`config.mk`:
```
export PLATFORM = asap7
export DESIGN_NAME = servo_ramp
export DESIGN_NICKNAME = d
export VERILOG_FILES = /design/src/rtl/servo_ramp.sv
export SDC_FILE = /design/constraint.sdc
export NUM_CORES = 1
export LEC_CHECK = 0
export BUFFER_PORTS_ARGS = -buffer_cell BUFx3_ASAP7_75t_R
export CORE_MARGIN = 0.75
export CORE_UTILIZATION = 45
export CORNER = TC
export CTS_CLUSTER_SIZE = 12
export DETAILED_ROUTE_END_ITERATION = 8
export PLACE_DENSITY = 0.62
export SETUP_SLACK_MARGIN = 5.0
export SYNTH_ARGS = -nofsm -noshare
export SYNTH_HDL_FRONTEND = slang
export SYNTH_SLANG_ARGS = --single-unit
```
`constraint.sdc`:
```
# times in ps, capacitances in fF
create_clock -name clk -period 900 [get_ports clk]
set_input_delay 45 -clock clk [delete_from_list [all_inputs] [get_ports clk]]
set_output_delay 45 -clock clk [all_outputs]
set_load 2 [all_outputs]
```
`src/rtl/servo_ramp.sv`:
```
// servo_ramp: slew-rate controller for the servo pulse peripheral.
// Walks the servo position register toward a programmed target, one bounded
// step per move tick, issuing each new position as a single master-port write.
module servo_ramp #(
    parameter logic [7:0] BASE_ADDRESS  = 8'h00,
    parameter logic [7:0] SERVO_ADDRESS = 8'h00,
    parameter int         PRESCALE      = 95
) (
    input  logic       clk,
    input  logic       rst_n,
    // configuration slave
    input  logic [7:0] din,
    input  logic [7:0] address,
    input  logic       w_en,
    input  logic       r_en,
    output logic [7:0] dout,
    // servo register master
    output logic       m_req,
    input  logic       m_gnt,
    output logic [7:0] m_address,
    output logic [7:0] m_dout,
    output logic       m_w_en
);

    // Register offsets inside the slave window.
    localparam logic [7:0] OFF_CTRL    = 8'd0;
    localparam logic [7:0] OFF_TARGET  = 8'd1;
    localparam logic [7:0] OFF_STEP    = 8'd2;
    localparam logic [7:0] OFF_RATE    = 8'd3;
    localparam logic [7:0] OFF_CURRENT = 8'd4;
    localparam logic [7:0] WINDOW_SIZE = 8'd5;

    // Last prescaler count before the wrap.
    localparam logic [7:0] PRE_MAX = 8'(PRESCALE - 1);

    typedef enum logic [1:0] {
        IDLE  = 2'd0,
        REQ   = 2'd1,
        WRITE = 2'd2
    } state_t;

    // ------------------------------------------------------------------
    // State
    // ------------------------------------------------------------------
    logic       enable_q,   enable_d;
    logic       done_q,     done_d;
    logic [7:0] target_q,   target_d;
    logic [7:0] step_q,     step_d;
    logic [7:0] rate_q,     rate_d;
    logic [7:0] current_q,  current_d;

    logic [7:0] pre_cnt_q,  pre_cnt_d;
    logic [7:0] rate_cnt_q, rate_cnt_d;

    state_t     state_q,    state_d;
    logic [7:0] next_pos_q, next_pos_d;

    logic [7:0] dout_q,      dout_d;
    logic [7:0] m_address_q, m_address_d;
    logic [7:0] m_dout_q,    m_dout_d;

    // ------------------------------------------------------------------
    // Combinational helpers
    // ------------------------------------------------------------------
    logic [7:0] offset;
    logic       in_window;
    logic       wr_ctrl;
    logic       wr_target;
    logic       wr_step;
    logic       wr_rate;
    logic       wr_current;

    logic       pre_tick;
    logic       move_tick;

    logic       move_up;
    logic [8:0] diff;
    logic [7:0] next_calc;

    logic       commit;
    logic       busy;

    // Only enable and done-clear are taken from a CTRL write; other bits
    // are folded here so they are visibly consumed.
    logic       unused_din;
    assign unused_din = ^{din[7:3], din[1]};

    // Slave address decode relative to the window base.
    assign offset     = address - BASE_ADDRESS;
    assign in_window  = (offset < WINDOW_SIZE);
    assign wr_ctrl    = w_en && (offset == OFF_CTRL);
    assign wr_target  = w_en && (offset == OFF_TARGET);
    assign wr_step    = w_en && (offset == OFF_STEP);
    assign wr_rate    = w_en && (offset == OFF_RATE);
    assign wr_current = w_en && (offset == OFF_CURRENT);

    // Ticks. The >= on the rate compare keeps the counter from running away
    // if RATE is lowered below the current count.
    assign pre_tick  = enable_q && (pre_cnt_q == PRE_MAX);
    assign move_tick = pre_tick && (rate_cnt_q >= rate_q);

    // Position update happens on the single WRITE cycle.
    assign commit = (state_q == WRITE);

    assign busy = (state_q != IDLE) || (enable_q && (current_q != target_q));

    assign dout      = dout_q;
    assign m_address = m_address_q;
    assign m_dout    = m_dout_q;
    assign m_req     = (state_q != IDLE);
    assign m_w_en    = (state_q == WRITE);

    // Next position: clamp onto the target when within one step (or when
    // STEP is zero), otherwise move one step toward it. The 9-bit distance
    // guarantees the step never overshoots or wraps.
    always_comb begin
        move_up   = (target_q > current_q);
        diff      = move_up ? ({1'b0, target_q} - {1'b0, current_q})
                            : ({1'b0, current_q} - {1'b0, target_q});
        next_calc = target_q;
        if ((step_q != 8'd0) && (diff > {1'b0, step_q})) begin
            next_calc = move_up ? (current_q + step_q) : (current_q - step_q);
        end
    end

    // Prescaler and rate counter; both are parked at zero while disabled.
    always_comb begin
        pre_cnt_d  = pre_cnt_q;
        rate_cnt_d = rate_cnt_q;
        if (!enable_q) begin
            pre_cnt_d  = 8'd0;
            rate_cnt_d = 8'd0;
        end else if (pre_tick) begin
            pre_cnt_d  = 8'd0;
            rate_cnt_d = move_tick ? 8'd0 : (rate_cnt_q + 8'd1);
        end else begin
            pre_cnt_d  = pre_cnt_q + 8'd1;
        end
    end

    // Sequencer next state: latch a position on a tick, wait for the grant,
    // then spend exactly one cycle writing it. Ticks outside IDLE are dropped.
    always_comb begin
        state_d     = state_q;
        next_pos_d  = next_pos_q;
        m_address_d = m_address_q;
        m_dout_d    = m_dout_q;
        case (state_q)
            IDLE: begin
                if (move_tick && (current_q != target_q)) begin
                    next_pos_d = next_calc;
                    state_d    = REQ;
                end
            end
            REQ: begin
                // Disabling abandons the pending move before any write.
                if (!enable_q) begin
                    state_d = IDLE;
                end else if (m_gnt) begin
                    state_d     = WRITE;
                    m_address_d = SERVO_ADDRESS;
                    m_dout_d    = next_pos_q;
                end
            end
            WRITE: begin
                // Always completes, regardless of enable.
                state_d = IDLE;
            end
            default: begin
                state_d = IDLE;
            end
        endcase
    end

    // Register file updates; hardware position commit and done-set take
    // precedence over a coincident slave write.
    always_comb begin
        enable_d  = enable_q;
        done_d    = done_q;
        target_d  = target_q;
        step_d    = step_q;
        rate_d    = rate_q;
        current_d = current_q;

        if (wr_ctrl) begin
            enable_d = din[0];
            if (din[2]) begin
                done_d = 1'b0;
            end
        end
        if (wr_target) begin
            target_d = din;
        end
        if (wr_step) begin
            step_d = din;
        end
        if (wr_rate) begin
            rate_d = din;
        end
        // CURRENT is software-owned only while the ramp is stopped.
        if (wr_current && !enable_q) begin
            current_d = din;
        end
        if (commit) begin
            current_d = next_pos_q;
            if (next_pos_q == target_q) begin
                done_d = 1'b1;
            end
        end
    end

    // Slave read mux; zero outside the window or when not reading.
    always_comb begin
        dout_d = 8'd0;
        if (r_en && in_window) begin
            case (offset)
                OFF_CTRL:    dout_d = {5'd0, done_q, busy, enable_q};
                OFF_TARGET:  dout_d = target_q;
                OFF_STEP:    dout_d = step_q;
                OFF_RATE:    dout_d = rate_q;
                OFF_CURRENT: dout_d = current_q;
                default:     dout_d = 8'd0;
            endcase
        end
    end

    // Configuration and position registers.
    always_ff @(posedge clk or negedge rst_n) begin
        if (!rst_n) begin
            enable_q  <= 1'b0;
            done_q    <= 1'b0;
            target_q  <= 8'd0;
            step_q    <= 8'd1;
            rate_q    <= 8'd0;
            current_q <= 8'd0;
        end else begin
            enable_q  <= enable_d;
            done_q    <= done_d;
            target_q  <= target_d;
            step_q    <= step_d;
            rate_q    <= rate_d;
            current_q <= current_d;
        end
    end

    // Timebase counters.
    always_ff @(posedge clk or negedge rst_n) begin
        if (!rst_n) begin
            pre_cnt_q  <= 8'd0;
            rate_cnt_q <= 8'd0;
        end else begin
            pre_cnt_q  <= pre_cnt_d;
            rate_cnt_q <= rate_cnt_d;
        end
    end

    // Sequencer state and latched position.
    always_ff @(posedge clk or negedge rst_n) begin
        if (!rst_n) begin
            state_q    <= IDLE;
            next_pos_q <= 8'd0;
        end else begin
            state_q    <= state_d;
            next_pos_q <= next_pos_d;
        end
    end

    // Registered bus outputs; master address/data hold between writes.
    always_ff @(posedge clk or negedge rst_n) begin
        if (!rst_n) begin
            dout_q      <= 8'd0;
            m_address_q <= 8'd0;
            m_dout_q    <= 8'd0;
        end else begin
            dout_q      <= dout_d;
            m_address_q <= m_address_d;
            m_dout_q    <= m_dout_d;
        end
    end

endmodule
```
Word-level counts from Yosys, hierarchy flattened. Index checks and enable logic that the tools add are counted.

Logic and storage cells: 76. RAM bits: 0. Input bits: 21. Memories: 0. Bits in registers: 76. Output and inout port bits: 26. ROM bits: 0. Bits in latches: 0.

Mux-type cells: 20. Shift operators: 0. Bitwise gates (word level): 0. Divide/modulo/power cells: 0. Magnitude comparators: 4. Reduce and logical (&&, ||, !) cells: 22. Equality and inequality tests: 12. Add/subtract/negate cells: 6. Multiply operators: 0.

Operators by type and width (count): $mux 8 (10); $pmux 8 s5 (1); $sub 8x8->9 (2); $add 8x1->8 const B (2); $eq 8x2->1 const B (2); $logic_and 1x1->1 (12); $gt 9x8->1 (1); $mux 9 (1); $add 8x8->8 (1); $eq 8x1->1 const B (1); $eq 8x3->1 const B (1); $eq 8x7->1 const B (1); $eq 8x8->1 (1); $ge 8x8->1 (1); $gt 8x8->1 (1); $logic_not 8->1 (1); $lt 8x3->1 const B (1); $ne 8x8->1 (1); $reduce_bool 8->1 (1); $sub 8x8->8 (1); $mux 2 (3); $mux 1 (4); $pmux 2 s2 (1); $reduce_and 2->1 (2); other kinds (10) (11).

Longest topological paths before layout. Gate-level depths: netlist of the first run.

Depth in word-level cells: 6. Gate-level depth with buffers: 22. Gate-level depth less buffers: 18.

Worst setup path after synthesis of the first run. No wires, ideal clock.

Kind: flip-flop to flip-flop. From: register current_q[3]. To: register next_pos_q[5]. Cell stages (with the launch flop): 22. Path buffers: 3. Arrival time: 770.2 ps. Path slack: 109.9 ps. Required time: 880.1 ps. Clock period less this slack: 790.1 ps. Library setup time: 19.9 ps. Cell sequence: DFFASRHQNx1 > INVx2 > OA211x2 > OR4x1 > OA31x2 > BUFx6f > BUFx2 > BUFx2 > NOR2x1 > XNOR2x2 > FAx1 > FAx1 > OR3x1 > NOR2x1 > AOI211x1 > OA211x2 > OA31x2 > MAJx2 > XNOR2x2 > NAND2x1 > OA31x2 > OA211x2.

Cells in the longest elaborated chain, start to end: 5. Elaborated cells on any way between the ends: 13. Those cells by class: add/sub (4); order compare (2); eq/ne (1); mux (3); reduce/logical (3).

Ends and longest elaborated chain: start, declared (RTL line 50) `logic [7:0] current_q, current_d;`; start signal, assigned (RTL line 242) `current_q <= current_d;`; $sub 8x8->9 (tied with other cells) (RTL line 119) `: ({1'b0, current_q} - {1'b0, target_q});`; $mux 9 (RTL line 118) `diff = move_up ? ({1'b0, target_q} - {1'b0, current_q})`; $gt 9x8->1 (RTL line 121) `if ((step_q != 8'd0) && (diff > {1'b0, step_q})) begin`; $logic_and 1x1->1 (RTL line 121); $mux 8 (RTL line 121); end signal, assigned (RTL line 264) `next_pos_q <= next_pos_d;`; end, declared (RTL line 56) `logic [7:0] next_pos_q, next_pos_d;`.

Parallel ways exist; a longest one is shown, timed or not. A chain may end at the register's enable or synchronous reset.

Final worst setup path of the first run.
From: register current_q[5]. To: register next_pos_q[5].

The elaborated chain is that of the path after synthesis.

==> run metrics, run 1 <==
status=completed; clk_skew=4.96 ps; crit path capture type=flip-flop; sw frac=43.2%; DIE WIDTH=16.0 um; H-tree depth=3; Worst EP required=949 ps; vias in the first global route=6287; DRC=0; drt first pass iters=4; Max rail drop VDD=0.000809 V; Leakage=83.7 nW; largest net degree at the start of global routing=77; final hold violation count=0; Slew Viols, Final=0; clk slew on worst S/H paths=26 ps; row count=53; Seq/Total Area, Yosys=30.6%; Tot GR Track Use=10.3%; internal power=0.142 mW; PwrDens=2430 nW/um^2; Max Clk Rate=1.28 GHz; mean area per synthesized cell=0.133 sq um; final period utilization=87.0%; clock sinks=76; Area Overhead vs Synth=9.09%; area leader, netlist=DFFASRHQNx1; register bit total from synthesis=76; Arr. time, crit path=832 ps; DR vias/cell=7.68; Combinational Power Share=43.7%; ratio of cells with drive above 1 in the final layout=34.9%; total die area=255 sq um; Die Height=16.0 um; input/output buffers=38; sequential share of power=30.2%; Max clock buf depth=2; ANT cells=0; max_slew headroom=19.4%; RePlAce Congestion=0.624; Area contributors post-synth=DFFASRHQNx1, NAND2x1, OA21x2; fin crit period=783 ps; CTS tree=done; Synth Warn #=1; clock share of power=26.2%; Final ANT Viol Nets=0; global-route wire length before repair=3370 um; post-synthesis cell area=94.3 sq um; final wirelength=2200 um; share of the synthesized area in the top cell type=30.6%; sw power=0.108 mW; post-synth cell types=47; DP HPWL=1740 um; nets=827; clock latency on the worst-skew pair=67 ps; Wirelength per Cell=2.41 um; core box area=206 sq um; worst-margin pin slew=258 ps; startpoint types=flip-flop; Setup TNS Final=0 ps; DR iter-0 viols=184; CTS root buf=BUFx4; Power, Total=0.250 mW; Syn Inst Count=709; RSZ-0062 raised after global routing=false; GRT Residual Overflow=0; Initial Utilization=45.7%; Crit Path Max Fanout=11; DR vias=7023; Setup violations, final=0; I/O pins=47; Post-synth ARST share=100%; TritonCTS buffer count=9; Worst Hold Class=in -> reg; Main synth FF type=DFFASRHQNx1; Max Cap Viol=0; CP Class=reg -> reg
## through the flow
stage / cells / cell area [sq um] / setup WS (ps) / hold slack, ps / utilization, %
2_1_floorplan: 791 / 97.9 / 110 / 18.3 / -
3_3_place_gp: 890 / 101 / 147 / 70.2 / 48.7
3_5_place_dp: 890 / 101 / 132 / 69.4 / 48.7
4_1_cts: 909 / 102 / 126 / 0.200 / 49.7
5_1_grt: 915 / 103 / 95.8 / 5.66 / 49.9
6_report: 915 / 103 / 117 / 9.06 / 49.9
## timing repair
action | CTS | global route
endpoints found under the hold margin | 4 | 15
hold buffers | 3 | 6
setup buffers | 0 | 0
endpoints found under the setup margin | 0 | 0
gates resized for setup | 0 | 0
## state kept, by name, indices dropped and copies added, names as in the netlist
name	count
current_q	8
done_q	1
dout	8
enable_q	1
m_dout	8
next_pos_q	8
pre_cnt_q	8
rate_cnt_q	8
rate_q	8
state_q	2
step_q	8
target_q	8
## routing by layer
| layer | GRT usage (%) | vias to the layer above | routed length [um] |
|---|---|---|---|
| M2 | 23.4 | 4024 | 851 |
| M1 | - | 2575 | - |
| M6 | 0 | 0 | 0 |
| M3 | 21.4 | 376 | 1120 |
| M5 | 1.91 | 0 | 33 |
| M7 | 0 | - | 0 |
| M4 | 3.07 | 48 | 196 |
## worst paths after layout
| kind | startpoint | to | slack, ps | cells past startpoint |
|---|---|---|---|---|
| setup / recovery | current_q[5]$_DFFE_PN0P_ | next_pos_q[5]$_DFFE_PN0P_ | 117 | 18 |
| hold / removal | r_en | dout[2]$_DFF_PN0_ | 9 | 3 |
| setup reg to reg | current_q[5]$_DFFE_PN0P_ | next_pos_q[5]$_DFFE_PN0P_ | 117 | 18 |
| hold reg to reg | done_q$_DFF_PN0_ | done_q$_DFF_PN0_ | 70 | 2 |
| max in group asynchronous | rst_n | step_q[0]$_DFFE_PN1P_ | 790 | 1 |
| min in group asynchronous | rst_n | pre_cnt_q[4]$_DFF_PN0_ | 10 | 1 |
## power groups by stage
stage          combinational [mW]  sequential (mW)  clock [mW]
2_1_floorplan               0.103           0.0702           0
3_3_place_gp                0.107           0.0772           0
3_5_place_dp                0.107           0.0773           0
4_1_cts                     0.108           0.0753      0.0662
5_1_grt                     0.114           0.0758      0.0702
6_report                    0.109           0.0754      0.0654
## Yosys cell counts, types with 2 or more instances
cell type	n
DFFASRHQNx1	76
INVx1	64
NAND2x1	63
AO21x1	57
OA21x2	53
AND2x2	40
NOR2x1	38
BUFx2	35
OR3x1	30
AND3x1	27
XNOR2x2	25
OA211x2	23
XOR2x2	19
OR4x1	14
AND4x1	11
AO31x2	11
OAI21x1	11
OR2x2	10
AOI21x1	9
OA31x2	9
AOI22x1	7
BUFx3	7
OA222x2	7
AO22x1	6
MAJx2	6
AO211x2	5
AOI211x1	5
NOR3x1	5
AO32x1	4
AOI221x1	3
BUFx6f	3
INVx2	3
OA22x2	3
OR5x1	3
AO221x1	2
FAx1	2
NAND3x1	2
OAI22x1	2
## worst max-delay path, stage by stage (launching register included)
cell,delay (ps)
DFFASRHQNx1,103
INVx1,47
OA211x2,42
OR4x1,48
OA31x2,31
NOR2x1,13
XNOR2x2,40
FAx1,75
FAx1,80
INVx1,34
AND4x1,37
AOI211x1,12
OA211x2,43
OA31x2,28
MAJx2,31
XNOR2x2,29
NAND2x1,12
OA31x2,32
OA211x2,26
## area by class of cell
cell class / count / area, sq um
fill: 1049 / 103
multi-input combinational: 517 / 58.4
sequential: 76 / 28.8
timing repair buffer: 48 / 4.07
tie: 84 / 3.67
inverter: 68 / 3.12
tap: 106 / 3.09
clock buffer: 10 / 1.12
clock inverter: 6 / 0.569
## cells in the final DEF, fill, tap and decap left out, types with 4 or more instances in the layout
cell / count
XNOR2x2: 25
AOI21x1: 9
AO22x1: 6
OA211x2: 23
OR2x2: 10
INVx1: 64
XOR2x2: 19
AND3x1: 27
AO32x1: 4
OR4x1: 14
MAJx2: 6
BUFx2: 9
TIELOx1: 8
AOI22x1: 7
NOR2x1: 38
BUFx3: 39
OA21x2: 53
NAND2x1: 63
AND2x2: 40
BUFx4: 9
OA222x2: 7
OA31x2: 9
AO31x2: 11
OAI21x1: 11
DFFASRHQNx1: 76
OR3x1: 30
NOR3x1: 5
TIEHIx1: 76
AO211x2: 5
AOI211x1: 5
AO21x1: 57
AND4x1: 11
## logic make-up (layout without fill, tap and decap cells)
logic type	count (synthesis)	in the layout	share of synthesized area [%]
XOR/XNOR	45	45	7.67
flip-flops	76	76	30.6
other	2	84	0.0928
AND/OR/NAND/NOR	246	246	24.1
buffers and inverters	114	132	7.41
AO/OA/AOI/OAI	218	218	28.9
adder cells (fa/ha/maj)	8	8	1.27
Power figures use the tool's default switching activity.
==> inputs of run 2 (changes only) <==
--- a/config.mk
+++ b/config.mk
@@ -6,12 +6,12 @@
 export NUM_CORES = 1
 export LEC_CHECK = 0
 export BUFFER_PORTS_ARGS = -buffer_cell BUFx3_ASAP7_75t_R
-export CORE_MARGIN = 0.75
-export CORE_UTILIZATION = 45
+export CORE_ASPECT_RATIO = 0.7
+export CORE_UTILIZATION = 51
 export CORNER = TC
 export CTS_CLUSTER_SIZE = 12
 export DETAILED_ROUTE_END_ITERATION = 8
-export PLACE_DENSITY = 0.62
+export PLACE_DENSITY = 0.69
 export SETUP_SLACK_MARGIN = 5.0
 export SYNTH_ARGS = -nofsm -noshare
 export SYNTH_HDL_FRONTEND = slang
==> run metrics, run 2 (same netlist as run 1, synthesis figures left out) <==
clk_skew=5.17 ps (was 4.96 ps); M2 WL=880 um (was 851 um); Setup TNS Final=0 ps (unchanged); I/O pins=47 (unchanged); largest net degree at the start of global routing=40 (was 77); DR vias/cell=7.89 (was 7.68); input/output buffers=38 (unchanged); DP HPWL=1760 um (was 1740 um); nets=829 (was 827); global-route wire length before repair=3440 um (was 3370 um); GRT Residual Overflow=0 (unchanged); Setup Buffers After CTS=0 (unchanged); # fillers=908 (was 1049); TritonCTS buffer count=9 (unchanged); Crit Path Max Fanout=11 (unchanged); status=completed (unchanged); Final ANT Viol Nets=0 (unchanged); final period utilization=87.1% (was 87.0%); final wirelength=2230 um (was 2200 um); vias in the first global route=6163 (was 6287); DIE WIDTH=18.3 um (was 16.0 um); Post-CTS Resized=0 (unchanged); Slew Viols, Final=0 (unchanged); Arr. time, crit path=833 ps (was 832 ps); startpoint types=flip-flop (unchanged); Crit path largest cell delay=103 ps (about the same); Placed Area=99.9 sq um (was 101 sq um); Area Overhead vs Synth=8.60% (was 9.09%); Die Height=13.4 um (was 16.0 um); worst-margin pin slew=183 ps (was 258 ps); RePlAce Congestion=0.608 (was 0.624); RR Startpoint=current_q[5]$_DFFE_PN0P_ (unchanged); H-tree depth=3 (unchanged); CTS Hold Buffers Added=6 (was 3); clock latency on the worst-skew pair=67 ps (about the same); Worst Hold Class=in -> async (was in -> reg); total die area=244 sq um (was 255 sq um); crit path capture type=flip-flop (unchanged); core box area=179 sq um (was 206 sq um); fin crit period=784 ps (was 783 ps); Wirelength per Cell=2.49 um (was 2.41 um); Cell Chain, Critical Path=INVx1 > OA211x2 > OR4x1 > OA31x2 > NOR2x1 > XNOR2x2 > FAx1 > FAx1 > INVx1 > AND4x1 > AOI211x1 > OA211x2 > OA31x2 > MAJx2 > XNOR2x2 > NAND2x1 > OA31x2 > OA211x2 (unchanged); clock sinks=76 (unchanged); max_slew headroom=43.0% (was 19.4%); Max Clk Rate=1.28 GHz (about the same); Crit-path slowest cell=DFFASRHQNx1 (unchanged); CP bufs+invs=2 (unchanged); most frequent cells in the layout=DFFASRHQNx1, TIEHIx1, INVx1 (unchanged); routed wl M3=991 um (was 1120 um); Leakage=84.0 nW (was 83.7 nW); DR vias=7044 (was 7023); CP Launch Point=current_q[5]$_DFFE_PN0P_ (unchanged); Max Cap Viol=0 (unchanged); drt first pass iters=4 (unchanged); row count=41 (was 53); Max rail drop VDD=0.000922 V (was 0.000809 V); top cell family by delay on the critical path=compound AO/OA/AOI/OAI gates (unchanged); CTS root buf=BUFx4 (unchanged); Max clock buf depth=2 (unchanged); routed wl M4=325 um (was 196 um); Design Area, Final=102 sq um (was 103 sq um); RSZ-0062 raised after global routing=false (unchanged); DR iter-0 viols=223 (was 184); clk slew on worst S/H paths=27 ps (was 26 ps); Initial Utilization=52.6% (was 45.7%); Tot GR Track Use=11.0% (was 10.3%); ANT cells=0 (unchanged); DRC=0 (unchanged); CTS tree=done (unchanged); Worst EP required=949 ps (about the same); PwrDens=2480 nW/um^2 (was 2430 nW/um^2); CP Class=reg -> reg (unchanged); ratio of cells with drive above 1 in the final layout=35.0% (was 34.9%); final hold violation count=0 (unchanged); Setup violations, final=0 (unchanged)
[run 2: worst paths after layout]
| path | to | slack (ps) | depth (start not counted) |
|---|---|---|---|
| max | next_pos_q[5]$_DFFE_PN0P_ | 116 | 18 |
| max reg2reg | next_pos_q[5]$_DFFE_PN0P_ | 116 | 18 |
| min in group clk | dout[1]$_DFF_PN0_ | 12 | 3 |
| min reg2reg | done_q$_DFF_PN0_ | 70 | 2 |
| max in group asynchronous | m_dout[4]$_DFFE_PN0P_ | 776 | 3 |
| min | rate_cnt_q[5]$_DFFE_PN0P_ | 4 | 2 |
[run 2: layout make-up]
class | instances | area [sq um] | area share (%)
Clock inverter | 4 | 0.365 | 0.356
Tap cell | 82 | 2.39 | 2.33
Timing Repair Buffer | 50 | 4.23 | 4.13
Inverter | 68 | 3.12 | 3.05
Sequential cell | 76 | 28.8 | 28.1
Multi-Input combinational cell | 517 | 58.4 | 57.0
Tie cell | 84 | 3.67 | 3.59
Clock buffer | 12 | 1.40 | 1.37
[run 2: metal layers]
| metal | GRT usage, % | up-vias | part of all wire [%] |
|---|---|---|---|
| M7 | 0 | - | 0 |
| M3 | 19.7 | 534 | 44 |
| M6 | 0 | 0 | 0 |
| M2 | 28.5 | 3895 | 40 |
| M5 | 1.64 | 0 | 1.3 |
| M1 | - | 2579 | - |
| M4 | 4.64 | 36 | 15 |
[run 2: stage by stage]
step | setup WS (ps) | hold WS, ps | utilization, % | std cells | power (mW)
2_1_floorplan | 110 | 18.3 | - | 791 | 0.174
3_3_place_gp | 148 | 65.6 | 55.7 | 867 | 0.184
3_5_place_dp | 132 | 65.9 | 55.7 | 867 | 0.185
4_1_cts | 126 | 0.755 | 56.9 | 889 | 0.253
5_1_grt | 91.3 | 3.11 | 57.1 | 893 | 0.263
6_report | 116 | 4.35 | 57.1 | 893 | 0.254
[run 2: worst reg2reg max path, stage by stage (launching register included)]
cell and delay, ps:
DFFASRHQNx1 103, INVx1 46, OA211x2 42, OR4x1 49, OA31x2 32, NOR2x1 12
XNOR2x2 40, FAx1 76, FAx1 80, INVx1 36, AND4x1 37, AOI211x1 12
OA211x2 42, OA31x2 28, MAJx2 31, XNOR2x2 30, NAND2x1 13, OA31x2 33
OA211x2 26
[run 2: report_power, final]
| group | leakage [nW] | internal (mW) | switching, mW |
|---|---|---|---|
| sequential | 11.5 | 0.0660 | 0.00944 |
| combinational | 70.3 | 0.0499 | 0.0595 |
| clock | 2.19 | 0.0306 | 0.0387 |
| total | 84.0 | 0.146 | 0.108 |
==> inputs of run 3 (changes only) <==
--- a/config.mk
+++ b/config.mk
@@ -6,12 +6,14 @@
 export NUM_CORES = 1
 export LEC_CHECK = 0
 export BUFFER_PORTS_ARGS = -buffer_cell BUFx3_ASAP7_75t_R
+export CELL_PAD_IN_SITES_DETAIL_PLACEMENT = 0
+export CELL_PAD_IN_SITES_GLOBAL_PLACEMENT = 2
 export CORE_ASPECT_RATIO = 0.7
-export CORE_UTILIZATION = 51
+export CORE_UTILIZATION = 42
 export CORNER = TC
 export CTS_CLUSTER_SIZE = 12
 export DETAILED_ROUTE_END_ITERATION = 8
-export PLACE_DENSITY = 0.69
+export PLACE_DENSITY = 0.81
 export SETUP_SLACK_MARGIN = 5.0
 export SYNTH_ARGS = -nofsm -noshare
 export SYNTH_HDL_FRONTEND = slang
==> run metrics, run 3 (same netlist as run 1, synthesis figures left out) <==
Design Area, Final=103 sq um (was 102 sq um); Power, Total=0.252 mW (was 0.254 mW); Setup Buffers After CTS=0 (unchanged); input/output buffers=38 (unchanged); startpoint types=flip-flop (unchanged); drt first pass iters=3 (was 4); Tot GR Track Use=9.90% (was 11.0%); most frequent cells in the layout=DFFASRHQNx1, TIEHIx1, INVx1 (unchanged); DRC=0 (unchanged); GRT Residual Overflow=0 (unchanged); H-tree depth=3 (unchanged); Max Cap Viol=0 (unchanged); Arr. time, crit path=842 ps (was 833 ps); CTS root buf=BUFx4 (unchanged); row count=46 (was 41); Setup TNS Final=0 ps (unchanged); Setup violations, final=0 (unchanged); Max Clk Rate=1.26 GHz (was 1.28 GHz); Max clock buf depth=2 (unchanged); Final ANT Viol Nets=0 (unchanged); ANT cells=0 (unchanged); Worst Hold Class=in -> reg (was in -> async); clock latency on the worst-skew pair=66 ps (was 67 ps); hold_ws=3.90 ps (was 4.35 ps); DR iter-0 viols=180 (was 223); crit path capture type=flip-flop (unchanged); clock sinks=76 (unchanged); Max rail drop VDD=0.000739 V (was 0.000922 V); max_slew headroom=34.4% (was 43.0%); Slew Viols, Final=0 (unchanged); global-route wire length before repair=3540 um (was 3440 um); final hold violation count=0 (unchanged); # fillers=1157 (was 908); TritonCTS buffer count=9 (unchanged); Initial Utilization=42.5% (was 52.6%); Wirelength per Cell=2.59 um (was 2.49 um); I/O pins=47 (unchanged); status=completed (unchanged); nets=828 (was 829); Placed Area=100 sq um (was 99.9 sq um); DR vias=7071 (was 7044); clk_skew=5.03 ps (was 5.17 ps); RePlAce Congestion=0.623 (was 0.608); Worst EP required=949 ps (about the same); CP Class=reg -> reg (unchanged); Leakage=83.7 nW (was 84.0 nW); total die area=289 sq um (was 244 sq um); ratio of cells with drive above 1 in the final layout=34.9% (was 35.0%); DIE WIDTH=19.9 um (was 18.3 um); clk slew on worst S/H paths=28 ps (was 27 ps); CTS Hold Buffers Added=6 (unchanged); Crit Path Max Fanout=11 (unchanged); largest net degree at the start of global routing=58 (was 40); core box area=222 sq um (was 179 sq um); worst-margin pin slew=210 ps (was 183 ps); CTS tree=done (unchanged); RSZ-0062 raised after global routing=false (unchanged); final period utilization=88.2% (was 87.1%); Post-CTS Resized=0 (unchanged); final wirelength=2340 um (was 2230 um); Die Height=14.5 um (was 13.4 um); fin crit period=794 ps (was 784 ps); DR vias/cell=7.84 (was 7.89); vias in the first global route=6281 (was 6163); Area Overhead vs Synth=8.94% (was 8.60%); Place WS=122 ps (was 132 ps); DP HPWL=1860 um (was 1760 um); PwrDens=2450 nW/um^2 (was 2480 nW/um^2); final worst setup slack=106 ps (was 116 ps)
[run 3: cell count changes in the layout (fill, tap and decap cells not counted), sizes merged]
cell	previous run	this run
BUF	62	59
CKINVDC	0	1
INV	72	73
[run 3: worst paths after layout]
check / from / end / slack (ps) / cells past startpoint
setup / recovery: current_q[5]$_DFFE_PN0P_ / next_pos_q[5]$_DFFE_PN0P_ / 106 / 18
hold / removal: din[3] / rate_q[3]$_DFFE_PN0P_ / 4 / 2
setup reg to reg: current_q[5]$_DFFE_PN0P_ / next_pos_q[5]$_DFFE_PN0P_ / 106 / 18
hold reg to reg: m_dout[2]$_DFFE_PN0P_ / m_dout[2]$_DFFE_PN0P_ / 71 / 2
max in group asynchronous: rst_n / step_q[0]$_DFFE_PN1P_ / 767 / 3
min in group asynchronous: rst_n / rate_cnt_q[5]$_DFFE_PN0P_ / 15 / 3
[run 3: power breakdown]
part / internal, mW / switching, mW
combinational: 0.0498 / 0.0609
clock: 0.0256 / 0.0404
sequential: 0.0660 / 0.00942
[run 3: critical path: stages, from the launching register on]
cell and delay (ps):
DFFASRHQNx1 104, INVx1 46, OA211x2 41, OR4x1 47, OA31x2 32, NOR2x1 13
XNOR2x2 41, FAx1 77, FAx1 81, INVx1 35, AND4x1 38, AOI211x1 12
OA211x2 43, OA31x2 28, MAJx2 32, XNOR2x2 29, NAND2x1 12, OA31x2 32
OA211x2 26
[run 3: layout make-up]
type	count	area, sq um	area share, %
Tap cell	92	2.68	2.61
Sequential cell	76	28.8	28.0
Clock buffer	10	1.09	1.06
Clock inverter	6	0.773	0.752
Multi-Input combinational cell	517	58.4	56.9
Tie cell	84	3.67	3.58
Timing Repair Buffer	49	4.16	4.04
Inverter	68	3.12	3.04
[run 3: per-stage QoR]
step	utilization, %	std cells
floorplan	-	791
global placement	45.1	877
detailed placement	45.1	877
CTS	46.2	899
global route	46.3	902
finish	46.3	902
[run 3: per-layer routing]
| layer | wire length (um) | vias up | track usage, % |
|---|---|---|---|
| M6 | 0 | 0 | 0 |
| M2 | 1020 | 4023 | 25.8 |
| M4 | 258 | 47 | 3.57 |
| M1 | - | 2576 | - |
| M3 | 1030 | 423 | 17.8 |
| M5 | 33 | 2 | 1.42 |
| M7 | 0 | - | 0 |
